`config.mk`:
```
export PLATFORM = ihp-sg13g2
export DESIGN_NAME = prog_clk_div
export DESIGN_NICKNAME = d
export VERILOG_FILES = /design/src/rtl/prog_clk_div.sv
export SDC_FILE = /design/constraint.sdc
export NUM_CORES = 1
export LEC_CHECK = 0
export ABC_AREA = 1
export BUFFER_PORTS_ARGS = -buffer_cell sg13g2_buf_1
export CAP_MARGIN = 15
export CORE_UTILIZATION = 40
export DETAILED_ROUTE_END_ITERATION = 8
export SLEW_MARGIN = 10
export SYNTH_ARGS = -nofsm -noshare
export SYNTH_HDL_FRONTEND = slang
export SYNTH_SLANG_ARGS = --single-unit
```
`constraint.sdc`:
```
create_clock -name clk -period 3.15 [get_ports clk]
set_input_delay 0.315 -clock clk [delete_from_list [all_inputs] [get_ports clk]]
set_output_delay 0.315 -clock clk [all_outputs]
set_load 0.05 [all_outputs]
```
`src/rtl/prog_clk_div.sv`:
```
// Runtime-programmable clock divider.
// Produces a registered divided clock with programmable ratio and duty mode,
// plus a one-cycle tick on the first cycle of each output period. New settings
// loaded while running are held pending and only take effect at a period
// boundary, so the output never glitches.
module prog_clk_div #(
    parameter int CNT_W     = 8,
    parameter int RESET_DIV = 8
) (
    input  logic             clk,
    input  logic             rst,
    input  logic             en,
    input  logic             cfg_load,
    input  logic [CNT_W-1:0] cfg_div,
    input  logic [CNT_W-1:0] cfg_high,
    input  logic             cfg_mode,
    output logic             clk_out,
    output logic             tick,
    output logic             cfg_pending,
    output logic             running
);

    // Reset configuration, already clamped: ratio RESET_DIV, half duty.
    localparam int               RESET_N_INT = (RESET_DIV < 2) ? 2 : RESET_DIV;
    localparam logic [CNT_W-1:0] RESET_NEFF  = CNT_W'(RESET_N_INT);
    localparam logic [CNT_W-1:0] RESET_HEFF  = CNT_W'(RESET_N_INT / 2);

    typedef enum logic {
        ST_IDLE = 1'b0,
        ST_RUN  = 1'b1
    } state_t;

    state_t           state_reg, state_next;
    logic [CNT_W-1:0] cnt_reg, cnt_next;
    logic             clk_out_reg, clk_out_next;
    logic             tick_reg, tick_next;

    // Active configuration holds the clamped (effective) values.
    logic [CNT_W-1:0] act_div_reg, act_div_next;
    logic [CNT_W-1:0] act_high_reg, act_high_next;

    // Pending configuration holds the raw values as loaded.
    logic             pend_valid_reg, pend_valid_next;
    logic [CNT_W-1:0] pend_div_reg, pend_div_next;
    logic [CNT_W-1:0] pend_high_reg, pend_high_next;
    logic             pend_mode_reg, pend_mode_next;

    // Clamp sources: index 0 is the live cfg inputs (direct load while idle),
    // index 1 is the pending registers (applied at a boundary).
    logic [CNT_W-1:0] src_div  [2];
    logic [CNT_W-1:0] src_high [2];
    logic             src_mode [2];
    logic [CNT_W-1:0] eff_div  [2];
    logic [CNT_W-1:0] eff_high [2];

    assign src_div[0]  = cfg_div;
    assign src_high[0] = cfg_high;
    assign src_mode[0] = cfg_mode;
    assign src_div[1]  = pend_div_reg;
    assign src_high[1] = pend_high_reg;
    assign src_mode[1] = pend_mode_reg;

    genvar gi;
    generate
        for (gi = 0; gi < 2; gi++) begin : g_clamp
            // Ratio below 2 is clamped to 2; high time is kept within 1..Neff-1.
            always_comb begin
                eff_div[gi]  = (src_div[gi] < CNT_W'(2)) ? CNT_W'(2) : src_div[gi];
                eff_high[gi] = eff_div[gi] >> 1;
                if (src_mode[gi]) begin
                    if (src_high[gi] == '0) begin
                        eff_high[gi] = CNT_W'(1);
                    end else if (src_high[gi] >= eff_div[gi]) begin
                        eff_high[gi] = eff_div[gi] - CNT_W'(1);
                    end else begin
                        eff_high[gi] = src_high[gi];
                    end
                end
            end
        end
    endgenerate

    logic             boundary;
    logic [CNT_W-1:0] cnt_inc;

    assign boundary = (cnt_reg == act_div_reg - CNT_W'(1));
    assign cnt_inc  = cnt_reg + CNT_W'(1);

    // Next-state logic: idle/run control, counter, outputs and config handling.
    always_comb begin
        state_next      = state_reg;
        cnt_next        = cnt_reg;
        clk_out_next    = clk_out_reg;
        tick_next       = 1'b0;
        act_div_next    = act_div_reg;
        act_high_next   = act_high_reg;
        pend_valid_next = pend_valid_reg;
        pend_div_next   = pend_div_reg;
        pend_high_next  = pend_high_reg;
        pend_mode_next  = pend_mode_reg;

        case (state_reg)
            ST_IDLE: begin
                cnt_next     = '0;
                clk_out_next = 1'b0;
                // Idle load goes straight to active so a start on the same
                // edge already uses it.
                if (cfg_load) begin
                    act_div_next  = eff_div[0];
                    act_high_next = eff_high[0];
                end
                if (en) begin
                    state_next   = ST_RUN;
                    cnt_next     = '0;
                    clk_out_next = 1'b1;
                    tick_next    = 1'b1;
                end
            end
            ST_RUN: begin
                if (!en) begin
                    state_next   = ST_IDLE;
                    cnt_next     = '0;
                    clk_out_next = 1'b0;
                end else if (boundary) begin
                    cnt_next     = '0;
                    clk_out_next = 1'b1;
                    tick_next    = 1'b1;
                    if (pend_valid_reg) begin
                        act_div_next    = eff_div[1];
                        act_high_next   = eff_high[1];
                        pend_valid_next = 1'b0;
                    end
                end else begin
                    cnt_next     = cnt_inc;
                    clk_out_next = (cnt_inc < act_high_reg);
                end
                // A load while running always lands in pending; on a boundary
                // edge this happens after the old pending was consumed.
                if (cfg_load) begin
                    pend_valid_next = 1'b1;
                    pend_div_next   = cfg_div;
                    pend_high_next  = cfg_high;
                    pend_mode_next  = cfg_mode;
                end
            end
            default: begin
                state_next = ST_IDLE;
            end
        endcase
    end

    // State registers with asynchronous active-low clear.
    always_ff @(posedge clk or negedge rst) begin
        if (!rst) begin
            state_reg      <= ST_IDLE;
            cnt_reg        <= '0;
            clk_out_reg    <= 1'b0;
            tick_reg       <= 1'b0;
            act_div_reg    <= RESET_NEFF;
            act_high_reg   <= RESET_HEFF;
            pend_valid_reg <= 1'b0;
            pend_div_reg   <= '0;
            pend_high_reg  <= '0;
            pend_mode_reg  <= 1'b0;
        end else begin
            state_reg      <= state_next;
            cnt_reg        <= cnt_next;
            clk_out_reg    <= clk_out_next;
            tick_reg       <= tick_next;
            act_div_reg    <= act_div_next;
            act_high_reg   <= act_high_next;
            pend_valid_reg <= pend_valid_next;
            pend_div_reg   <= pend_div_next;
            pend_high_reg  <= pend_high_next;
            pend_mode_reg  <= pend_mode_next;
        end
    end

    assign clk_out     = clk_out_reg;
    assign tick        = tick_reg;
    assign cfg_pending = pend_valid_reg;
    assign running     = (state_reg == ST_RUN);

endmodule
```
# Word-level counts from Yosys, hierarchy flattened
# Index checks and enable logic that the tools add are counted.
# word_totals
register_bits	45
output_inout_bits	4
# classes
addsub	4
magnitude_cmp	5
eq_ne	5
muxes	31
n_bitwise	1
n_reduce_logical	7
# op_table
cell	n
$mux 8	18
$pmux 8 s2	3
$sub 8x1->8 const B	3
$ge 8x8->1	2
$logic_not 8->1	2
$lt 8x2->1 const B	2
$add 8x1->8 const B	1
$eq 8x8->1	1
$lt 8x8->1	1
$mux 1	8
$ne 2x1->1 const B	2
$ne 2x2->1 const B	2
$pmux 1 s2	2
$reduce_and 4->1	1
$reduce_bool 2->1	2
$reduce_and 3->1	1
$reduce_and 2->1	1
$not 1->1	1

# Logic depth before layout (Yosys ltp)
# Gate-level depths: netlist of the first run.
# depth
word_depth	10
mapped_depth	16
mapped_depth_nobuf	15

# Worst setup path before layout of the first run
# Ideal clock, no wire load.
# synth_path
path_kind	input to register
startpoint	in cfg_div[3]
endpoint	reg act_high_reg[1]
setup_ps	116
t_arrival_ps	1242
setup_slack_ps	1791
cell_stages	15
cell_sequence	buf_4 > nor2_1 > nand2_1 > nor2_1 > o21ai_1 > nand2_1 > nand2_1 > nand2_2 > nand2_2 > nand2_1 > nor2b_1 > nor2_1 > nor2_2 > nand2_2 > nand2_2
# synth_via
elab_chain_len	8
# synth_lines
element	line	source
start: declaration	14	input logic [CNT_W-1:0] cfg_div,
$lt 8x2->1	68	eff_div[gi] = (src_div[gi] < CNT_W'(2)) ? CNT_W'(2) : src_div[gi];
$mux 8 *	68	
$sub 8x1->8 or $ge 8x8->1 (tied branches)	74, 73	
$mux 8	73	end else if (src_high[gi] >= eff_div[gi]) begin
$mux 8	71	if (src_high[gi] == '0) begin
$mux 8 *	70	if (src_mode[gi]) begin
$mux 8 *	108	if (cfg_load) begin
$pmux 8 s2 *	102	case (state_reg)
end signal: assignment	171	act_high_reg <= act_high_next;
end: declaration	40	logic [CNT_W-1:0] act_high_reg, act_high_next;
# Mark *: on every way between the ends. The rest lies on a longest branch, timed or not. The select of a mux whose other input is x is not followed.
# A chain may end at the register's enable or synchronous reset.

# Worst setup path after layout of the first run
# layout_path
startpoint	reg act_div_reg[1]
endpoint	reg act_div_reg[1]
# layout_via
elab_chain_len	4
# layout_lines
element	line	source
start: declaration	39	logic [CNT_W-1:0] act_div_reg, act_div_next;
start signal: assignment	170	act_div_reg <= act_div_next;
$sub 8x1->8	86	assign boundary = (cnt_reg == act_div_reg - CNT_W'(1));
$eq 8x8->1	86	
$ne 2x1->1 (no source line)	-	
$reduce_and 4->1 (no source line)	-	
# Every way passes these cells.

==> out/metrics.sh, run 1 <==
CTS_SINKS=45
LEAST_MARGIN_PIN_SLEW_PS=229
FILLER_CELL_COUNT=938
SYNTH_AREA_PER_CELL_UM2=12.2
SYNTH.MOST_COMMON_CELL='nand2_1'
TIMING.MAX_SLEW.REL_SLACK_PCT=90.9
CAP_VIOL_MAX_COUNT=0
SETUP_SLACK_PS=1390
DP.CELLS=515
SYNTH-SEQ-CELLS=45
START_UTIL_PCT=41.6
PLACE.GP.CONGESTION=0.508
HPWLAFTERDP_MM=9.69
PATH_MAX_FANOUT=8
REG2REGPATHDEPTH=12
MIN_PERIOD_OVER_PERIOD_PCT=56.0
GLOBALROUTETOTALUTIL_PCT=6.85
PORT_BUFFERS=24
FINISH.INSTANCE_AREA_UM2=6200
CRIT_START='act_div_reg[1]'
DETAIL_ROUTE.FIRST_PASS.ITERATIONS=4
NETLIST_TOP_CELLS_AREA='dfrbpq_1 37%, nand2_1 17%, nand3_1 7.2%'
CLOCKROOTBUFFER='buf_4'
CTS.REPAIR_TIMING.SETUP_BUFFER_COUNT=0
FINAL_MAX_SLEW_VIOL_COUNT=0
NUM_IO_PINS=25
HEIGHT_OF_THE_CHIP_UM=156
WL_MM=11.8
DIE_OUTLINE_AREA_UM2=24400
KIND_OF_LAUNCH_POINT_OF_THE_WORST_SETUP_PATH='flip-flop'
CP_NUM_CELLS=12
DETAIL_ROUTE.VIAS_PER_CELL=6.04
POWER_DENSITY_nW_PER_UM2=233
CRITICAL_REGISTER_TO_REGISTER_PATH_STARTPOINT='act_div_reg[1]'
LARGEST_NET_DEGREE_AT_THE_START_OF_GLOBAL_ROUTING=9
POWER.STATIC_LEAKAGE_nW=510
WORSTHOLDPATHCELLS=1
ENDPOINT_KIND='flip-flop'
GRT_PASS1_VIAS=3189
CRITICAL_PATH.TOP_DELAY_FAMILY='simple AND/OR/NAND/NOR gates'
DRT-INITIAL-DRC-COUNT=139
YOSYS.CELL_TYPES.COUNT=27
TRITONCTS='built'
CRITICAL_PATH.REG2REG.ENDPOINT='act_div_reg[1]'
DRIVE_GT1_SHARE_PCT=7.59
SYNTH.TOP_CELLS.BY_COUNT='135 x nand2_1, 58 x inv_1, 47 x nand3_1'
ANTENNADIODECOUNT=0
NUM_ROWS=31
SYN-CELL-AREA_UM2=5890
TIMING_WORST_SETUP_PATH_TYPE='reg2reg'
CRITICAL_PATH.SLOWEST_CELL='dfrbpq_1'
DRC=0
CLOCK_EDGE_TRANSITION_AT_THE_REGISTERS_ON_THE_REPORTED_SETUP_AND_HOLD_PATHS_PS=50
CRIT_PATH_END='act_div_reg[1]'
GRT_PASS1_WL_MM=19.3
LAYOUT.NETS=547
CTS.REPAIR.RESIZED=0
SYN-INSTANCE-COUNT=482
OVERFLOW=0
DIEWIDTH_UM=156
HOLD_WS_PS=194
FINAL_HOLD_VIOL_COUNT=0
FINALSETUPTNS_PS=0
R2R_SETUP_SLACK_PS=1390
STDCELL_COUNT=527
SYN_NETS=503
CTS_HOLD_BUF=0
CRITICAL_PATH_REQUIRED_PS=3250
NUM_TAP_CELLS=0
CLOCK.FMAX_MHz=567
FANOUT_VIOLATIONS=0
PRE_CTS_WS_PS=1370
IR_DROP_mV=2.87
DATA_ARRIVAL_TIME_OF_THE_CRITICAL_PATH_PS=1860
CRIT_CHAIN='nor2_2 > nand4_1 > nand2_1 > xnor2_1 > nand2_2 > nor2_2 > nand4_1 > nand2_2 > buf_1 > buf_1 > nand2_1 > o21ai_1'
CLOCK_LATENCY_PS=230
VIA_COUNT=3184
CTS-ROOT-TO-SINK-BUFFERS=2
CTS-BUFFERS-INSERTED=9
SYNTH_TOP_AREA_SHARE_PCT=37.4
REPORT.FINAL.SETUP_VIOL=0
CRITICAL_PATH.MAX_STAGE_DELAY_PS=240
FP.COREAREA_UM2=14200
RSZ0062_AT_GRT='no'
DRTANTENNAVIOLNETS=0
FIN_CRIT_PS=1760
WORSTHOLDPATHTYPE='in2reg'
WORSTPATHBUFFERINVERTERCOUNT=2
YOSYSWARNINGS=1
FIN_SKEW_PS=4.84
AREA_DELTA_SYNTH_FINAL_PCT=5.24
PLACE_AREA_UM2=6050
SYNTH_SEQ_AREA_SHARE_PCT=37.4
AVGROUTEDWIREPERCELL_UM=22.4
YOSYS_MOST_USED_DFF='dfrbpq_1'
ANTENNA_VIOLATIONS_BEFORE_REPAIR=0
POST-SYNTH-TOP-AREA-CELL='dfrbpq_1'
STATUS='finished clean'
HTREEDEPTH=3
metal layers:
metal	vias to the layer above	wire [um]	GRT usage, %	share of wire, %
Metal5	-	0	0	0
Metal1	1680	-	-	-
Metal3	105	5510	11.3	47
Metal4	0	410	0	3.5
Metal2	1399	5900	16.7	50
power by group:
part	internal [mW]	switching (mW)
Sequential	0.851	0.0460
Combinational	0.113	0.196
Clock	0.108	0.131
cells by family (layout without fill, tap and decap cells):
logic type	count (synthesis)	in the layout	share of synthesized area (%)
AO/OA/AOI/OAI	73	73	11.8
XOR/XNOR	18	18	4.44
buffers and inverters	77	122	9.02
flip-flops	45	45	37.4
AND/OR/NAND/NOR	269	269	37.3
cells in the final DEF (no fill, tap or decap), types with 2 or more instances in the layout:
master / count
nor2_2: 12
nor4_1: 4
nand4_1: 5
nor2_1: 39
inv_1: 61
xor2_1: 3
buf_1: 48
xnor2_1: 15
nand2b_2: 2
a22oi_1: 11
a21oi_1: 19
nand2_1: 135
o21ai_1: 40
buf_4: 9
nand2b_1: 3
a21o_1: 2
dfrbpq_1: 45
nand3_1: 47
inv_2: 4
nor2b_1: 5
nand2_2: 12
nor3_1: 2
metrics by stage:
step	total power [mW]	utilization [%]
5_1_grt	1.52	43.7
6_report	1.45	43.7
4_1_cts	1.45	43.7
2_1_floorplan	1.12	-
3_3_place_gp	1.21	42.7
3_5_place_dp	1.21	42.7
area by class of cell:
| type | count | area [um2] | area share (%) |
|---|---|---|---|
| multi-input cells | 360 | 3160 | 50.9 |
| flip-flops and latches | 45 | 2200 | 35.6 |
| repair buffers | 48 | 348 | 5.62 |
| inverters | 62 | 345 | 5.56 |
| clock buffers | 9 | 131 | 2.11 |
| clock inverters | 3 | 16.3 | 0.263 |
worst min-delay path by stage:
stage	from	to	slack [ps]
after global placement	act_high_reg[0]	act_high_reg[0]	290
after detailed placement	act_high_reg[0]	act_high_reg[0]	290
after CTS	en	running	180
final	en	running	190
after floorplan	pend_div_reg[0]	pend_div_reg[0]	270
after global routing	en	running	180
Note: power is estimated with default switching activity, not from simulation.
==> inputs of run 2 (changes only) <==
==> constraint.sdc (replaced) <==
create_clock -name clk -period 1.8 [get_ports clk]
set_input_delay 0.18 -clock clk [delete_from_list [all_inputs] [get_ports clk]]
set_output_delay 0.18 -clock clk [all_outputs]
set_load 0.05 [all_outputs]
==> out/metrics.sh, run 2 (synthesis gave the netlist of run 1 again) <==
STATUS='finished clean'  # unchanged
DRTANTENNAVIOLNETS=0  # unchanged
IR_DROP_mV=7.97  # was 2.87 mV
POWER.SHARE.COMBINATIONAL_PCT=21.6  # was 21.4%
CLOCK.FMAX_MHz=614  # was 567 MHz
REPORT.FINAL.SETUP_VIOL=0  # unchanged
POWER_SWITCHING_SHARE_PCT=25.7  # was 25.8%
POWER_DENSITY_nW_PER_UM2=405  # was 233 nW/um2
WL_MM=11.8  # about the same
AREA_DELTA_SYNTH_FINAL_PCT=6.04  # was 5.24%
TRITONCTS='built'  # unchanged
PATH_MAX_FANOUT=8  # unchanged
R2R_SETUP_SLACK_PS=170  # was 1390 ps
HEIGHT_OF_THE_CHIP_UM=156  # unchanged
FINAL_HOLD_VIOL_COUNT=0  # unchanged
DRT-INITIAL-DRC-COUNT=142  # was 139
MOST_COMMON_CELL_AFTER_LAYOUT_FILL_AND_TAPS_ASIDE='nand2_1'  # unchanged
HOLD_PATH_END='running'  # unchanged
DRC=0  # unchanged
POWER.STATIC_LEAKAGE_nW=513  # was 510 nW
PLACE.GP.CONGESTION=0.501  # was 0.508
DETAIL_ROUTE.VIAS_PER_CELL=6.07  # was 6.04
GRT_PASS1_WL_MM=19.4  # was 19.3 mm
ANTENNA_VIOLATIONS_BEFORE_REPAIR=0  # unchanged
NUM_TAP_CELLS=0  # unchanged
LAYOUT_COMMON_CELLS='135 x nand2_1, 61 x inv_1, 50 x buf_1'  # was 135 x nand2_1, 61 x inv_1, 48 x buf_1
POWER_FRAC_SEQ_PCT=62.0  # was 62.1%
PORT_BUFFERS=24  # unchanged
WORSTPATHBUFFERINVERTERCOUNT=2  # unchanged
DIE_OUTLINE_AREA_UM2=24400  # unchanged
WORSTHOLDPATHTYPE='in2reg'  # unchanged
AVGROUTEDWIREPERCELL_UM=22.2  # was 22.4 um
NUM_ROWS=31  # unchanged
CAP_VIOL_MAX_COUNT=0  # unchanged
START_UTIL_PCT=41.6  # unchanged
FINALSETUPTNS_PS=0  # unchanged
CTS-BUFFERS-INSERTED=9  # unchanged
DETAIL_ROUTE.FIRST_PASS.ITERATIONS=4  # unchanged
VIA_COUNT=3222  # was 3184
CTS-ROOT-TO-SINK-BUFFERS=2  # unchanged
CLOCKROOTBUFFER='buf_4'  # unchanged
WORSTHOLDSTART='en'  # unchanged
NUM_IO_PINS=25  # unchanged
WORSTHOLDPATHCELLS=1  # unchanged
CLOCK_EDGE_TRANSITION_AT_THE_REGISTERS_ON_THE_REPORTED_SETUP_AND_HOLD_PATHS_PS=50  # about the same
FIN_CRIT_PS=1630  # was 1760 ps
FIN_SKEW_PS=5.84  # was 4.84 ps
GLOBALROUTETOTALUTIL_PCT=6.88  # was 6.85%
FP.COREAREA_UM2=14200  # unchanged
CTS_SINKS=45  # unchanged
LARGEST_NET_DEGREE_AT_THE_START_OF_GLOBAL_ROUTING=9  # unchanged
OVERFLOW=0  # unchanged
REG2REGPATHDEPTH=11  # was 12
GRT_PASS1_VIAS=3244  # was 3189
CRITICAL_REGISTER_TO_REGISTER_PATH_STARTPOINT='act_div_reg[1]'  # unchanged
DRIVE_GT1_SHARE_PCT=7.91  # was 7.59%
POWER_REPORT.INTERNAL_TOTAL_mW=1.88  # was 1.07 mW
CRIT_START='act_div_reg[1]'  # unchanged
FANOUT_VIOLATIONS=0  # unchanged
CRIT_CHAIN='nor2_2 > nand4_1 > nand2_1 > xnor2_1 > nand2_2 > nor2_2 > nand4_1 > nand2_2 > buf_2 > buf_1 > o21ai_1'  # was nor2_2 > nand4_1 > nand2_1 > xnor2_1 > nand2_2 > nor2_2 > nand4_1 > nand2_2 > buf_1 > buf_1 > nand2_1 > o21ai_1
TIMING.MAX_SLEW.REL_SLACK_PCT=90.9  # about the same
MIN_PERIOD_OVER_PERIOD_PCT=90.5  # was 56.0%
CRITICAL_PATH_REQUIRED_PS=1910  # was 3250 ps
ENDPOINT_KIND='flip-flop'  # unchanged
DATA_ARRIVAL_TIME_OF_THE_CRITICAL_PATH_PS=1730  # was 1860 ps
CLOCK_LATENCY_PS=230  # about the same
HOLD_WS_PS=59.5  # was 194 ps
TIMING_WORST_SETUP_PATH_TYPE='reg2reg'  # unchanged
CRITICAL_PATH.SLOWEST_CELL='dfrbpq_1'  # unchanged
RSZ0062_AT_GRT='no'  # unchanged
CRITICAL_PATH.REG2REG.ENDPOINT='act_div_reg[1]'  # unchanged
FINAL_MAX_SLEW_VIOL_COUNT=0  # unchanged
CRITICAL_PATH.TOP_DELAY_FAMILY='simple AND/OR/NAND/NOR gates'  # unchanged
KIND_OF_LAUNCH_POINT_OF_THE_WORST_SETUP_PATH='flip-flop'  # unchanged
CLK_NETWORK_PWR_SHARE_PCT=16.4  # was 16.6%
DIEWIDTH_UM=156  # unchanged
HPWLAFTERDP_MM=9.66  # was 9.69 mm
LEAST_MARGIN_PIN_SLEW_PS=228  # was 229 ps
CTS_HOLD_BUF=0  # unchanged
HTREEDEPTH=3  # unchanged
CRITICAL_PATH.MAX_STAGE_DELAY_PS=230  # was 240 ps
LAYOUT.NETS=551  # was 547
ANTENNADIODECOUNT=0  # unchanged
P_SWITCHING_mW=0.649  # was 0.373 mW
[run 2: changes by cell type in the layout (fill, tap and decap cells not counted), sizes merged]
cell,previous run,this run
buf,57,61
[run 2: metal layers]
metal   vias to the layer above  track usage [%]  wire [um]
Metal2                     1452             17.2       5950
Metal3                       86             10.9       5390
Metal5                        -                0          0
Metal4                        0           0.0934        462
Metal1                     1684                -          -
[run 2: final cells by class]
cell class | instances | area (um2)
clock inverters | 3 | 16.3
multi-input cells | 360 | 3160
repair buffers | 52 | 396
clock buffers | 9 | 131
fillers | 916 | 7930
flip-flops and latches | 45 | 2200
inverters | 62 | 345
[run 2: per-stage QoR]
step           total power [mW]  worst slack (ps)  std cells  instance area, um2  utilization [%]
6_report                   2.53               172        531                6250             44.1
5_1_grt                    2.66              32.5        531                6250             44.1
4_1_cts                    2.54               129        530                6240             44.0
3_5_place_dp               2.12               139        518                6090             43.0
3_3_place_gp               2.12               227        518                6090             43.0
2_1_floorplan              1.96               496        482                5890                -
[run 2: power groups by stage]
| stage | Clock [mW] | Combinational [mW] | Sequential [mW] |
|---|---|---|---|
| 3_3_place_gp | 0 | 0.536 | 1.58 |
| 6_report | 0.416 | 0.546 | 1.57 |
| 3_5_place_dp | 0 | 0.537 | 1.59 |
| 2_1_floorplan | 0 | 0.401 | 1.56 |
| 4_1_cts | 0.427 | 0.541 | 1.57 |
| 5_1_grt | 0.459 | 0.622 | 1.58 |
[run 2: worst max path at each step]
| stage | depth (start not counted) | endpoint | slack (ps) |
|---|---|---|---|
| after floorplan | 14 | act_high_reg[1] | 500 |
| after global placement | 16 | act_high_reg[0] | 230 |
| after detailed placement | 11 | act_div_reg[1] | 140 |
| after CTS | 11 | act_div_reg[1] | 130 |
| after global routing | 12 | act_div_reg[1] | 30 |
| final | 11 | act_div_reg[1] | 170 |
[run 2: timing repair]
item / 4_1_cts / 5_1_grt
endpoints found under the hold margin: 0 / 0
gates resized for setup: 0 / 1
endpoints found under the setup margin: 0 / 5
setup buffers: 0 / 1
==> inputs of run 3 (changes only) <==
--- a/config.mk
+++ b/config.mk
@@ -5,11 +5,11 @@
 export SDC_FILE = /design/constraint.sdc
 export NUM_CORES = 1
 export LEC_CHECK = 0
-export ABC_AREA = 1
 export BUFFER_PORTS_ARGS = -buffer_cell sg13g2_buf_1
 export CAP_MARGIN = 15
 export CORE_UTILIZATION = 40
 export DETAILED_ROUTE_END_ITERATION = 8
+export SKIP_LAST_GASP = 1
 export SLEW_MARGIN = 10
 export SYNTH_ARGS = -nofsm -noshare
 export SYNTH_HDL_FRONTEND = slang
==> out/metrics.sh, run 3 <==
DETAIL_ROUTE.VIAS_PER_CELL=6.71  # was 6.07
ENDPOINT_KIND='flip-flop'  # unchanged
SYNTH_TOP_AREA_SHARE_PCT=34.6  # was 37.4%
STDCELL_COUNT=475  # was 531
GRT_PASS1_WL_MM=20.1  # was 19.4 mm
AREA_DELTA_SYNTH_FINAL_PCT=0.968  # was 6.04%
WORSTHOLDPATHTYPE='in2reg'  # unchanged
DRTANTENNAVIOLNETS=0  # unchanged
CLOCK_EDGE_TRANSITION_AT_THE_REGISTERS_ON_THE_REPORTED_SETUP_AND_HOLD_PATHS_PS=50  # about the same
CTS_HOLD_BUF=0  # unchanged
POWER_SWITCHING_SHARE_PCT=24.5  # was 25.7%
CTS.REPAIR.RESIZED=0  # unchanged
WL_MM=12.5  # was 11.8 mm
GLOBALROUTETOTALUTIL_PCT=6.70  # was 6.88%
CLK_NETWORK_PWR_SHARE_PCT=16.1  # was 16.4%
PORT_BUFFERS=24  # unchanged
DP.CELLS=463  # was 518
VIA_COUNT=3187  # was 3222
SYNTH-SEQ-CELLS=45  # unchanged
FINAL_HOLD_VIOL_COUNT=0  # unchanged
START_UTIL_PCT=40.6  # was 41.6%
DR_WL_METAL4_UM=474  # was 462 um
METAL3_WIRELENGTH_MM=5.66  # was 5.39 mm
CRITICAL_PATH.MAX_STAGE_DELAY_PS=300  # was 230 ps
CAP_VIOL_MAX_COUNT=0  # unchanged
SYN-INSTANCE-COUNT=436  # was 482
DETAIL_ROUTE.FIRST_PASS.ITERATIONS=4  # unchanged
GRT_PASS1_VIAS=3136  # was 3244
R2R_SETUP_SLACK_PS=160  # was 170 ps
LAYOUT_COMMON_CELLS='63 x buf_1, 45 x o21ai_1, 45 x dfrbpq_1'  # was 135 x nand2_1, 61 x inv_1, 50 x buf_1
HEIGHT_OF_THE_CHIP_UM=161  # was 156 um
DATA_ARRIVAL_TIME_OF_THE_CRITICAL_PATH_PS=1760  # was 1730 ps
CRITICAL_PATH.TOP_DELAY_FAMILY='compound AO/OA/AOI/OAI gates'  # was simple AND/OR/NAND/NOR gates
YOSYS.CELL_TYPES.COUNT=37  # was 27
SYN-CELL-AREA_UM2=6380  # was 5890 um2
LARGEST_NET_DEGREE_AT_THE_START_OF_GLOBAL_ROUTING=9  # unchanged
PATH_MAX_FANOUT=8  # unchanged
REPORT.FINAL.SETUP_VIOL=0  # unchanged
FP.COREAREA_UM2=15700  # was 14200 um2
CTS.REPAIR_TIMING.SETUP_BUFFER_COUNT=0  # unchanged
TRITONCTS='built'  # unchanged
POWER_REPORT.INTERNAL_TOTAL_mW=1.95  # was 1.88 mW
CRITICAL_PATH_REQUIRED_PS=1910  # about the same
CRITICAL_PATH.SLOWEST_CELL='dfrbpq_1'  # unchanged
MIN_PERIOD_OVER_PERIOD_PCT=91.3  # was 90.5%
RSZ0062_AT_GRT='no'  # unchanged
KIND_OF_LAUNCH_POINT_OF_THE_WORST_SETUP_PATH='flip-flop'  # unchanged
WORSTHOLDSTART='en'  # unchanged
FILLER_CELL_COUNT=1022  # was 916
CRIT_START='pend_div_reg[4]'  # was act_div_reg[1]
DRIVE_GT1_SHARE_PCT=5.05  # was 7.91%
DRC=0  # unchanged
SYNTH_SEQ_AREA_SHARE_PCT=34.6  # was 37.4%
WL_METAL2_MM=6.28  # was 5.95 mm
TIMING_WORST_SETUP_PATH_TYPE='reg2reg'  # unchanged
SYNTH.TOP_CELLS.BY_COUNT='45 x dfrbpq_1, 45 x o21ai_1, 38 x a21oi_1, 38 x nand2_1, 33 x nor2_1'  # was 135 x nand2_1, 58 x inv_1, 47 x nand3_1
TIMING.MAX_SLEW.REL_SLACK_PCT=88.6  # was 90.9%
NUM_ROWS=33  # was 31
PRE_CTS_WS_PS=132  # was 139 ps
FINALSETUPTNS_PS=0  # unchanged
HTREEDEPTH=3  # unchanged
CRITICAL_REGISTER_TO_REGISTER_PATH_STARTPOINT='pend_div_reg[4]'  # was act_div_reg[1]
STATUS='finished clean'  # unchanged
SYNTH_AREA_PER_CELL_UM2=14.6  # was 12.2 um2
SETUP_SLACK_PS=157  # was 172 ps
FIN_TOTAL_PWR_mW=2.58  # was 2.53 mW
IR_DROP_mV=4.23  # was 7.97 mV
CLOCK_LATENCY_PS=240  # was 230 ps
SYN_NETS=457  # was 503
POWER.SHARE.COMBINATIONAL_PCT=21.7  # was 21.6%
CLOCKROOTBUFFER='buf_4'  # unchanged
CTS-BUFFERS-INSERTED=9  # unchanged
MOST_COMMON_CELL_AFTER_LAYOUT_FILL_AND_TAPS_ASIDE='buf_1'  # was nand2_1
NETLIST_TOP_CELLS_AREA='dfrbpq_1 35%, mux2_1 9.1%, o21ai_1 6.4%'  # was dfrbpq_1 37%, nand2_1 17%, nand3_1 7.2%
HPWLAFTERDP_MM=9.96  # was 9.66 mm
POWER_FRAC_SEQ_PCT=62.2  # was 62.0%
PLACE.GP.CONGESTION=0.529  # was 0.501
P_SWITCHING_mW=0.634  # was 0.649 mW
CTS_SINKS=45  # unchanged
AVGROUTEDWIREPERCELL_UM=26.2  # was 22.2 um
CRIT_CHAIN='nor2_1 > a21oi_2 > a221oi_1 > a221oi_1 > buf_1 > mux2_1 > a22oi_1 > mux2_1'  # was nor2_2 > nand4_1 > nand2_1 > xnor2_1 > nand2_2 > nor2_2 > nand4_1 > nand2_2 > buf_2 > buf_1 > o21ai_1
LEAST_MARGIN_PIN_SLEW_PS=286  # was 228 ps
DIEWIDTH_UM=161  # was 156 um
DIE_OUTLINE_AREA_UM2=26000  # was 24400 um2
DRT-INITIAL-DRC-COUNT=163  # was 142
POWER_DENSITY_nW_PER_UM2=401  # was 405 nW/um2
WORSTPATHBUFFERINVERTERCOUNT=1  # was 2
NUM_TAP_CELLS=0  # unchanged
YOSYS_MOST_USED_DFF='dfrbpq_1'  # unchanged
CTS-ROOT-TO-SINK-BUFFERS=2  # unchanged
FIN_SKEW_PS=10.5  # was 5.84 ps
TOP_LAYER='Metal5'  # was Metal4
CLOCK.FMAX_MHz=609  # was 614 MHz
FINAL_CORE_UTILIZATION_PCT=41.0  # was 44.1%
OVERFLOW=0  # unchanged
ANTENNADIODECOUNT=0  # unchanged
LAYOUT.NETS=495  # was 551
POWER.STATIC_LEAKAGE_nW=598  # was 513 nW
NUM_IO_PINS=25  # unchanged
FINAL_MAX_SLEW_VIOL_COUNT=0  # unchanged
FANOUT_VIOLATIONS=0  # unchanged
FIN_CRIT_PS=1640  # was 1630 ps
ANTENNA_VIOLATIONS_BEFORE_REPAIR=0  # unchanged
POST-SYNTH-TOP-AREA-CELL='dfrbpq_1'  # unchanged
YOSYSWARNINGS=1  # unchanged
## run 3: cell count changes after synthesis, sizes merged, moves of 6 or more
cell,previous run,this run
nand2,147,38
inv,62,30
a21o,2,8
and2,1,8
mux2,0,35
nand2b,5,20
nor2,51,34
nand3,47,10
a221oi,1,12
buf,15,39
nor2b,6,12
a21oi,19,40
## run 3: cell type report
type	instances	area (um2)	share of cell area (%)
Timing Repair Buffer	66	490	7.61
Clock buffer	9	131	2.03
Clock inverter	3	16.3	0.254
Inverter	30	167	2.59
Multi-Input combinational cell	322	3430	53.3
Sequential cell	45	2200	34.2
## run 3: power groups by stage
stage	sequential, mW	clock, mW	combinational [mW]
finish	1.61	0.415	0.562
global route	1.62	0.460	0.622
CTS	1.60	0.424	0.556
detailed placement	1.62	0	0.553
global placement	1.62	0	0.548
floorplan	1.56	0	0.495
## run 3: per-layer routing
layer	vias to the layer above	track usage (%)
Metal1	1619	-
Metal2	1475	16.9
Metal3	91	10.5
Metal4	2	0.0699
Metal5	-	0
## run 3: through the flow
step	instance area, um2	hold slack [ps]
after floorplan	6380	212
after global placement	6290	276
after detailed placement	6290	276
after CTS	6440	17.9
after global routing	6440	5.82
final	6440	32.3
## run 3: logic make-up after synthesis
logic type	synth area share, %
simple gates	22.2
xor+xnor	3.42
compound gates	18.1
mux	10.0
buf+inv	11.6
flops	34.6
## run 3: worst paths after layout
path                                   endpoint  cells past startpoint
worst max-delay path            act_high_reg[5]                      8
worst min-delay path                    running                      1
worst max register to register  act_high_reg[5]                      8
worst min register to register    pend_mode_reg                      2
max in group asynchronous       act_high_reg[6]                      3
min in group asynchronous               running                      1
